`config.mk`:
```
export PLATFORM = asap7
export DESIGN_NAME = nn_dense_layer_flat
export DESIGN_NICKNAME = d
export VERILOG_FILES = /design/src/rtl/nn_pkg.sv /design/src/rtl/nn_dense_layer_if.sv /design/src/rtl/nn_mac_sat.sv /design/src/rtl/nn_dense_layer.sv /design/src/flat_wrapper.sv
export SDC_FILE = /design/constraint.sdc
export NUM_CORES = 1
export LEC_CHECK = 0
export BUFFER_PORTS_ARGS = -buffer_cell BUFx2_ASAP7_75t_R
export CAP_MARGIN = 10
export CORE_MARGIN = 2
export CORE_UTILIZATION = 65
export CORNER = WC
export CTS_CLUSTER_SIZE = 24
export DETAILED_ROUTE_END_ITERATION = 8
export PLACE_DENSITY = 0.93
export SETUP_SLACK_MARGIN = 20.0
export SYNTH_ARGS = -nofsm -noshare
export SYNTH_HDL_FRONTEND = slang
export SYNTH_SLANG_ARGS = --single-unit
export TNS_END_PERCENT = 5
```
`constraint.sdc`:
```
# times in ps, capacitances in fF
create_clock -name clk -period 3110 [get_ports clk]
set_input_delay 155.5 -clock clk [delete_from_list [all_inputs] [get_ports clk]]
set_output_delay 155.5 -clock clk [all_outputs]
set_load 5 [all_outputs]
```
`src/rtl/nn_pkg.sv`:
```
// Shared constants for the fixed-point network: layer weights/biases,
// data format defaults and the dense-layer FSM state encoding.
package nn_pkg;

  localparam int W_DEFAULT    = 8;
  localparam int FRAC_DEFAULT = 4;

  // Layer 0 coefficients, Q(W-FRAC).FRAC, indexed [neuron][input] and [neuron].
  localparam int L0_N_IN  = 2;
  localparam int L0_N_OUT = 2;
  localparam int L0_WEIGHT [L0_N_OUT][L0_N_IN] = '{'{16, 16}, '{32, -16}};
  localparam int L0_BIAS   [L0_N_OUT]          = '{0, 0};

  typedef enum logic [2:0] {
    ST_IDLE = 3'd0,
    ST_RD   = 3'd1,
    ST_MAC  = 3'd2,
    ST_ACT  = 3'd3,
    ST_DONE = 3'd4
  } state_e;

  // Index width that never collapses to zero bits for single-entry ranges.
  function automatic int clog2_min1(input int n);
    return (n > 1) ? $clog2(n) : 1;
  endfunction

endpackage

```
`src/rtl/nn_dense_layer_if.sv`:
```
// Bundle between a dense layer, its input channel memory and the next layer.
interface nn_dense_layer_if
  import nn_pkg::*;
#(
  parameter int N_IN  = L0_N_IN,
  parameter int N_OUT = L0_N_OUT,
  parameter int W     = W_DEFAULT
);

  localparam int IW = clog2_min1(N_IN);

  // req is a level start (held until the layer is reset); in_rd is a one-cycle
  // strobe with in_addr, and in_data answers it exactly one cycle later with no
  // backpressure; ack_layer is sticky and qualifies out_data for downstream.
  logic                   req;
  logic                   in_rd;
  logic [IW-1:0]          in_addr;
  logic signed [W-1:0]    in_data;
  logic [N_OUT*W-1:0]     out_data;
  logic                   ack_layer;

  modport master (
    input  req,
    input  in_data,
    output in_rd,
    output in_addr,
    output out_data,
    output ack_layer
  );

  modport slave (
    output req,
    output in_data,
    input  in_rd,
    input  in_addr,
    input  out_data,
    input  ack_layer
  );

endinterface

```
`src/rtl/nn_mac_sat.sv`:
```
// Combinational datapath: accumulate one signed product, and turn an
// accumulator into a ReLU'd, saturated W-bit activation.
module nn_mac_sat #(
  parameter int W  = 8,
  parameter int AW = 18,
  parameter int SW = 5
) (
  input  logic signed [AW-1:0]  acc,
  input  logic signed [2*W-1:0] prod,
  input  logic [SW-1:0]         shift,
  output logic signed [AW-1:0]  acc_next,
  output logic [W-1:0]          res
);

  localparam logic signed [AW-1:0] MAX_POS = AW'((1 << (W-1)) - 1);

  logic signed [AW-1:0] prod_ext;
  logic signed [AW-1:0] shifted;

  always_comb begin
    prod_ext = {{(AW-2*W){prod[2*W-1]}}, prod};
    acc_next = acc + prod_ext;
    shifted  = acc >>> shift;
    if (shifted[AW-1]) begin
      res = '0;
    end else if (shifted > MAX_POS) begin
      res = MAX_POS[W-1:0];
    end else begin
      res = shifted[W-1:0];
    end
  end

endmodule

```
`src/rtl/nn_dense_layer.sv`:
```
// Fully connected layer: one time-shared MAC walks every neuron over the
// input vector, then bias/shift/ReLU/saturate into sticky output registers.
module nn_dense_layer
  import nn_pkg::*;
#(
  parameter int N_IN  = L0_N_IN,
  parameter int N_OUT = L0_N_OUT,
  parameter int W     = W_DEFAULT,
  parameter int FRAC  = FRAC_DEFAULT,
  parameter int WEIGHT [N_OUT][N_IN] = L0_WEIGHT,
  parameter int BIAS   [N_OUT]       = L0_BIAS
) (
  input  logic             clk,
  input  logic             rst,
  nn_dense_layer_if.master bus,
  output state_e           dbg_state
);

  localparam int IW = clog2_min1(N_IN);
  localparam int KW = clog2_min1(N_OUT);
  // Wide enough for N_IN full-scale products plus a shifted bias.
  localparam int AW = 2*W + $clog2(N_IN) + 1;
  localparam int SW = $clog2(AW + 1);

  state_e                state_q, state_d;
  logic [IW-1:0]         i_q, i_d;
  logic [KW-1:0]         k_q, k_d;
  logic signed [AW-1:0]  acc_q, acc_d;
  logic                  in_rd_q, in_rd_d;
  logic [IW-1:0]         in_addr_q, in_addr_d;
  logic [N_OUT*W-1:0]    out_q, out_d;
  logic                  ack_q, ack_d;

  logic signed [W-1:0]   w_cur;
  logic signed [2*W-1:0] prod;
  logic signed [AW-1:0]  acc_next;
  logic [W-1:0]          res;

  function automatic logic signed [AW-1:0] bias_to_acc(input logic [KW-1:0] idx);
    logic signed [W-1:0] b;
    b = W'(BIAS[idx]);
    return {{(AW-W){b[W-1]}}, b} <<< FRAC;
  endfunction

  always_comb begin
    w_cur = W'(WEIGHT[k_q][i_q]);
    prod  = (2*W)'(w_cur) * (2*W)'(bus.in_data);
  end

  nn_mac_sat #(
    .W  (W),
    .AW (AW),
    .SW (SW)
  ) u_mac_sat (
    .acc      (acc_q),
    .prod     (prod),
    .shift    (SW'(FRAC)),
    .acc_next (acc_next),
    .res      (res)
  );

  always_comb begin
    state_d   = state_q;
    i_d       = i_q;
    k_d       = k_q;
    acc_d     = acc_q;
    out_d     = out_q;
    ack_d     = ack_q;
    in_rd_d   = 1'b0;
    in_addr_d = in_addr_q;

    unique case (state_q)
      ST_IDLE: begin
        if (bus.req) begin
          i_d     = '0;
          k_d     = '0;
          acc_d   = bias_to_acc('0);
          state_d = ST_RD;
        end
      end
      ST_RD: begin
        state_d = ST_MAC;
      end
      ST_MAC: begin
        acc_d = acc_next;
        if (i_q == IW'(N_IN-1)) begin
          state_d = ST_ACT;
        end else begin
          i_d     = i_q + IW'(1);
          state_d = ST_RD;
        end
      end
      ST_ACT: begin
        for (int s = 0; s < N_OUT; s++) begin
          if (KW'(s) == k_q) out_d[s*W +: W] = res;
        end
        if (k_q == KW'(N_OUT-1)) begin
          state_d = ST_DONE;
        end else begin
          k_d     = k_q + KW'(1);
          i_d     = '0;
          acc_d   = bias_to_acc(k_q + KW'(1));
          state_d = ST_RD;
        end
      end
      ST_DONE: begin
        ack_d = 1'b1;
      end
      default: begin
        state_d = ST_IDLE;
      end
    endcase

    // Strobe and address are registered so they line up with the RD cycle.
    if (state_d == ST_RD) begin
      in_rd_d   = 1'b1;
      in_addr_d = i_d;
    end
  end

  always_ff @(posedge clk) begin
    if (rst) begin
      state_q   <= ST_IDLE;
      i_q       <= '0;
      k_q       <= '0;
      acc_q     <= '0;
      in_rd_q   <= 1'b0;
      in_addr_q <= '0;
      out_q     <= '0;
      ack_q     <= 1'b0;
    end else begin
      state_q   <= state_d;
      i_q       <= i_d;
      k_q       <= k_d;
      acc_q     <= acc_d;
      in_rd_q   <= in_rd_d;
      in_addr_q <= in_addr_d;
      out_q     <= out_d;
      ack_q     <= ack_d;
    end
  end

  assign bus.in_rd     = in_rd_q;
  assign bus.in_addr   = in_addr_q;
  assign bus.out_data  = out_q;
  assign bus.ack_layer = ack_q;
  assign dbg_state     = state_q;

endmodule

```
`src/flat_wrapper.sv`:
```
// flat-port wrapper written by rule: the top's interface ports become plain ports
module nn_dense_layer_flat import nn_pkg::*;
#(
  parameter int N_IN  = L0_N_IN,
  parameter int N_OUT = L0_N_OUT,
  parameter int W     = W_DEFAULT,
  parameter int FRAC  = FRAC_DEFAULT,
  parameter int WEIGHT [N_OUT][N_IN] = L0_WEIGHT,
  parameter int BIAS   [N_OUT]       = L0_BIAS
)
  (clk, rst, dbg_state, bus_req, bus_in_data, bus_in_rd, bus_in_addr, bus_out_data, bus_ack_layer);
  nn_dense_layer_if #(.N_IN(N_IN), .N_OUT(N_OUT), .W(W)) bus_i ();
  input  logic clk;
  input  logic rst;
  output state_e dbg_state;
  input wire logic [$bits(bus_i.req)-1:0] bus_req;
  input wire logic [$bits(bus_i.in_data)-1:0] bus_in_data;
  output wire logic [$bits(bus_i.in_rd)-1:0] bus_in_rd;
  output wire logic [$bits(bus_i.in_addr)-1:0] bus_in_addr;
  output wire logic [$bits(bus_i.out_data)-1:0] bus_out_data;
  output wire logic [$bits(bus_i.ack_layer)-1:0] bus_ack_layer;
  assign bus_i.req = bus_req;
  assign bus_i.in_data = bus_in_data;
  assign bus_in_rd = bus_i.in_rd;
  assign bus_in_addr = bus_i.in_addr;
  assign bus_out_data = bus_i.out_data;
  assign bus_ack_layer = bus_i.ack_layer;
  nn_dense_layer #(.N_IN(N_IN), .N_OUT(N_OUT), .W(W), .FRAC(FRAC), .WEIGHT(WEIGHT), .BIAS(BIAS)) u_core (.clk(clk), .rst(rst), .bus(bus_i), .dbg_state(dbg_state));
endmodule
```
After elaboration in Yosys (flattened, before gate mapping)
Cells that the tools add are included.
- bits in registers: 42
- input bits: 11
- output and inout bits: 22
- add/subtract/negate cells: 3
- multipliers: 1
- magnitude comparators: 3
- eq/ne operators: 7
- multiplexer cells: 23
- bitwise operators: 3
- reductions and logical operators: 7
- operator list (cell ; number):
    2-to-1 mux 40 bit ; 2
    one-hot mux 18 bit (3 select lines) ; 1
    2-to-1 mux 8 bit ; 5
    2-to-1 mux 38 bit ; 1
    2-to-1 mux 18 bit ; 2
    adder 18 x 16 -> 18 bit ; 1
    multiplier 8 x 8 -> 16 bit ; 1
    one-hot mux 3 bit (5 select lines) ; 1
    > comparator 14 x 8 -> 1 bit (second input constant) ; 1
    == test 3 x 1 -> 1 bit (second input constant) ; 2
    == test 3 x 2 -> 1 bit (second input constant) ; 2
    2-to-1 mux 1 bit ; 6
    2-to-1 mux 3 bit ; 2
    AND reduction 2 bit ; 3
    >= comparator 2 bit (second input constant) ; 2
    != test 2 bit (second input constant) ; 2
    inverter 1 -> 2 bit ; 2
    == test 3 bit (second input constant) ; 1
    logical NOT 3 bit ; 1
    one-hot mux 1 bit (3 select lines) ; 1
    AND reduction 3 bit ; 1
    nonzero test 3 bit ; 1
    adder 1 bit (second input constant) ; 2
    2-to-1 mux 2 bit ; 1
    3 further kinds ; 3

Logic depth before layout (Yosys ltp)
- word-level depth: 10
- depth in mapped cells: 23
- gate-level depth less buffers: 21

Hierarchy
Synthesis repeated with hierarchy kept, for this count alone.
- cell total of the unflattened synthesis: 606
- area, all modules: 69.328 sq um
- by module, submodules not included (module ; instances ; cells an instance ; area an instance (sq um) ; sequential area each (sq um)):
    nn_dense_layer ; 1 ; 322 ; 39.687 ; 12.247
    nn_mac_sat ; 1 ; 284 ; 29.641 ; 0.000

Worst setup path before layout
No wires, ideal clock.
- kind: input-to-reg
- start point: input bus_in_data[1]
- end point: register u_core.acc_q[16]
- setup time: 28.1 ps
- data arrival time: 1241.2 ps
- data required time: 3081.9 ps
- slack: 1840.7 ps
- stages: 22
- cell sequence: XOR2x2 > NAND2x1 > BUFx2 > BUFx2 > XOR2x2 > FAx1 > XOR2x2 > XNOR2x2 > FAx1 > OA21x2 > OR3x1 > FAx1 > INVx1 > OA21x2 > OA21x2 > OA222x2 > OR3x1 > MAJx2 > OA222x2 > XNOR2x1 > OAI22x1 > AND2x2
- cells in the longest elaborated chain, start to end: 3
- RTL lines (element ; RTL line ; text):
    from (decl) ; flat_wrapper.sv:17 ; input wire logic [$bits(bus_i.in_data)-1:0] bus_in_data;
    multiplier 8 x 8 -> 16 bit ; nn_dense_layer.sv:47 ; prod = (2*W)'(w_cur) * (2*W)'(bus.in_data);
    adder 18 x 16 -> 18 bit ; nn_mac_sat.sv:22 ; acc_next = acc + prod_ext;
    one-hot mux 18 bit (3 select lines) ; nn_dense_layer.sv:72 ; unique case (state_q)
    to (signal assigned) ; nn_dense_layer.sv:126 ; acc_q <= '0;
    to (signal assigned) ; nn_dense_layer.sv:135 ; acc_q <= acc_d;
    to (decl) ; nn_dense_layer.sv:28 ; logic signed [AW-1:0] acc_q, acc_d;
No other way between the ends.
A chain may end at the register's enable or synchronous reset.

Worst setup path in the final report
- start point: register u_core.i_q
- end point: register u_core.acc_q[16]
- cells in the longest elaborated chain, start to end: 7
- elaborated cells on any way between the ends: 8
- RTL lines (element ; RTL line ; text):
    from (decl) ; nn_dense_layer.sv:26 ; logic [IW-1:0] i_q, i_d;
    from (signal assigned) ; nn_dense_layer.sv:133 ; i_q <= i_d;
    inverter 1 -> 2 bit (not written as such) * ; nn_dense_layer.sv:46 ; w_cur = W'(WEIGHT[k_q][i_q]);
    >= comparator 2 bit (not written as such) / 2-to-1 mux 8 bit (equally long branches) ; nn_dense_layer.sv:46 ;
    2-to-1 mux 8 bit (not written as such) * (2 in series) ; nn_dense_layer.sv:46 ;
    multiplier 8 x 8 -> 16 bit * ; nn_dense_layer.sv:47 ;
    adder 18 x 16 -> 18 bit * ; nn_mac_sat.sv:22 ;
    one-hot mux 18 bit (3 select lines) * ; nn_dense_layer.sv:72 ;
Mark *: on every way between the ends. The rest lies on a longest branch, timed or not.

==> metrics.txt <==
result of the run=completed; Antenna Cells=0; portion of the clock cycle consumed by the worst path in the final layout=45.1%; length of the first detailed-routing pass in iterations=4; highest ir drop seen on vdd=0.223 mV; CP Data Required Time=3169 ps; minimum clock period after layout=1404 ps; CP Capture Type=register; leakage=738 nW; RSZ-0062 raised after global routing=no; vias in the first global route=3,540; cell repeated most along the worst path=FAx1_ASAP7_75t_R; Hold Path Depth=1; number of buffers added by the clock tree synthesis step=5; Synth area leader=DFFHQNx1_ASAP7_75t_R; width of the die=13.1 µm; number of buffers added to fix hold violations after cts=0; Clock Skews=9.57 ps; cells along the critical path=NOR2x2 -> NAND2x1 -> XNOR2x2 -> FAx1 -> FAx1 -> INVx1 -> FAx1 -> XNOR2x2 -> FAx1 -> INVx1 -> OA21x2 -> OA21x2 -> OA222x2 -> OR3x1 -> MAJx2 -> OA222x2 -> XNOR2x1 -> OAI22x1 -> AND2x2; slowest stage delay, CP=165 ps; number of nets with antenna violations after routing=0; clock net sink count=36; standard-cell row count=33; drt via density=6.82; postcts setup bufs=0; length in cells of the worst reg-to-reg path=19; Area growth, synth to finish=5.65%; slew margin rel.=16.6%; launching element type of the critical path=register; maximum operating frequency=712 MHz; Slowest cell on crit path=DFFHQNx1_ASAP7_75t_R; endpoint arrival time on the critical path=1463 ps; Distinct cells, synth=36; P per Cell Area=563 mW/mm²; total negative setup slack=0 ps; Die Outline Area=172 µm²; library cell used as clock root buffer=BUFx2_ASAP7_75t_R; # H-tree levels=2; number of maximum-capacitance violations=0; number of buffers inserted by port buffering=30; post-DR wirelength/cell=1.76 µm; instance count of the mapped netlist=447; ranking of synthesized cells by area=DFFHQNx1_ASAP7_75t_R, XNOR2x2_ASAP7_75t_R, FAx1_ASAP7_75t_R; Setup Viol. Count Final=0; final number of hold-violating endpoints=0; Total Wirelength=928 µm; number of primary I/O pins=33; cell area after synthesis=53.9 µm²; number of nets in the final layout=497; Hold WC Path Type=register to register; routed via count=3,586; GRT overflow=0; maximum number of pins on one net before global-route repair=29; maximum fanout count along the critical path=20; Detailed Route Iter0 Violations=93; path type of the worst setup path=register to register; number of max-slew violations in the final report=0; effective utilization at floorplan=67.1%; DRC violation count after routing=0; wire length of the first global-routing pass=1590 µm; Post-synth ARST share=0%; clock edge transition at the registers on the reported setup and hold paths=58 ps; library cell with the highest instance count after synthesis=INVx1_ASAP7_75t_R; flip-flop and latch count after synthesis=36; most frequently used flop master after synthesis=DFFHQNx1_ASAP7_75t_R; final estimated routing congestion in global placement=0.582; Final HPWL DP=785 µm; Synth Warn #=1; proportion of netlist area held by the largest area contributor=19.5%; Seq/Total Area, Yosys=19.5%; TritonCTS clock tree=done; core occupancy in the finished layout=70.9%; global router's overall resource usage=6.92%; actual transition at the worst max-transition pin=267 ps; core area=80.4 µm²; number of fill cells=408; share of post-route cells with drive strength above 1=39.6%; Post-Syn Area per Cell=0.121 µm²; clk buf depth=2; clock latency of the later-clocked register in the worst-skew pair=83 ps; quantity of gates resized following cts=0; height of the chip=13.1 µm; most frequent cells after synthesis=INVx1_ASAP7_75t_R, NAND2x1_ASAP7_75t_R, DFFHQNx1_ASAP7_75t_R, XNOR2x2_ASAP7_75t_R, FAx1_ASAP7_75t_R
-- cells by family (layout without fill, tap and decap cells) --
logic type	count (synthesis)	in the layout	synth area share [%]
compound gates	96	96	20.3
simple gates	140	140	23.4
other cells	1	2	0.0811
flops	36	36	19.5
buf+inv	86	98	8.66
fa+ha+maj	33	33	11.7
xor+xnor	55	55	16.4
-- final cells by class --
class	instances	area, µm²	share of cell area (%)
Tie cell	2	0.0875	0.154
Multi-Input combinational cell	324	38.7	67.9
Clock buffer	7	0.773	1.36
Sequential cell	36	10.5	18.4
Clock inverter	1	0.102	0.179
Inverter	58	2.54	4.45
Timing Repair Buffer	32	2.33	4.10
Tap cell	66	1.92	3.38
-- cell usage in the layout (no fill, tap or decap) --
cell type and instances:
AND2x2_ASAP7_75t_R 26, AND3x1_ASAP7_75t_R 20, AND3x2_ASAP7_75t_R 1, AND4x1_ASAP7_75t_R 2, AND5x1_ASAP7_75t_R 1, AO21x1_ASAP7_75t_R 26, AO22x1_ASAP7_75t_R 1, AO32x1_ASAP7_75t_R 1
AOI21x1_ASAP7_75t_R 7, AOI22x1_ASAP7_75t_R 2, BUFx10_ASAP7_75t_R 2, BUFx2_ASAP7_75t_R 37, DFFHQNx1_ASAP7_75t_R 36, FAx1_ASAP7_75t_R 27, INVx1_ASAP7_75t_R 58, INVx5_ASAP7_75t_R 1
MAJx2_ASAP7_75t_R 6, NAND2x1_ASAP7_75t_R 40, NAND3x1_ASAP7_75t_R 2, NOR2x1_ASAP7_75t_R 13, NOR2x2_ASAP7_75t_R 1, NOR3x1_ASAP7_75t_R 1, OA211x2_ASAP7_75t_R 7, OA21x2_ASAP7_75t_R 26
OA222x2_ASAP7_75t_R 3, OA22x2_ASAP7_75t_R 3, OA31x2_ASAP7_75t_R 2, OAI21x1_ASAP7_75t_R 7, OAI22x1_ASAP7_75t_R 11, OR2x2_ASAP7_75t_R 14, OR3x1_ASAP7_75t_R 18, OR3x2_ASAP7_75t_R 1
TIELOx1_ASAP7_75t_R 2, XNOR2x1_ASAP7_75t_R 3, XNOR2x2_ASAP7_75t_R 36, XOR2x2_ASAP7_75t_R 16
-- sequential cells by signal (all words and copies together) (netlist names) --
name / flops
u_core.dbg_state: 3
u_core.bus.ack_layer: 1
u_core.bus.in_rd: 1
u_core.k_q: 1
u_core.i_q: 1
u_core.bus.in_addr: 1
u_core.acc_q: 14
u_core.bus.out_data: 14
-- report_power, final --
part	switching [mW]	total [mW]	internal, mW
Combinational	0.00625	0.0128	0.00591
Clock	0.00383	0.00742	0.00357
Sequential	0.000488	0.0118	0.0112
Total	0.0106	0.0320	0.0207
-- path summary, 6_finish.rpt --
path / from / endpoint / slack [ps]
max reg2reg: u_core.i_q / u_core.acc_q[16] / 1706
min reg2reg: u_core.bus.ack_layer / u_core.bus.ack_layer / 79
min: u_core.bus.ack_layer / u_core.bus.ack_layer / 79
max: u_core.i_q / u_core.acc_q[16] / 1706
-- per-stage QoR --
step / setup slack [ps] / cells / instance area, µm² / hold WS [ps] / power, mW
2_1_floorplan: 1841 / 448 / 53.9 / 76.6 / 0.0240
3_3_place_gp: 1766 / 518 / 56.1 / 78.8 / 0.0248
3_5_place_dp: 1725 / 518 / 56.1 / 80.3 / 0.0251
4_1_cts: 1708 / 526 / 56.9 / 79.4 / 0.0320
5_1_grt: 1645 / 526 / 56.9 / 82.5 / 0.0331
6_report: 1706 / 526 / 56.9 / 78.7 / 0.0320
-- metal layers --
layer  vias to the layer above  routed length, µm  part of all wire, %  global-route usage [%]
M4                          29                 85                  9.2                    1.84
M7                           -                  0                    0                       0
M2                        1953                327                   35                    15.3
M1                        1407                  -                    -                       -
M5                           0                 37                  4.0                    1.84
M3                         197                477                   51                    14.5
M6                           0                  0                    0                       0
-- critical path, delay by kind of cell, from the launching register on --
kind,cells,cell delay [ps]
AOI/OAI and AO/OA,5,200
DFF,1,165
adders and majority gates,5,410
xor gates and xnor gates,3,213
and+or+nand+nor,4,310
buffers and inverters,2,74
(Power assumes the default switching activity.)
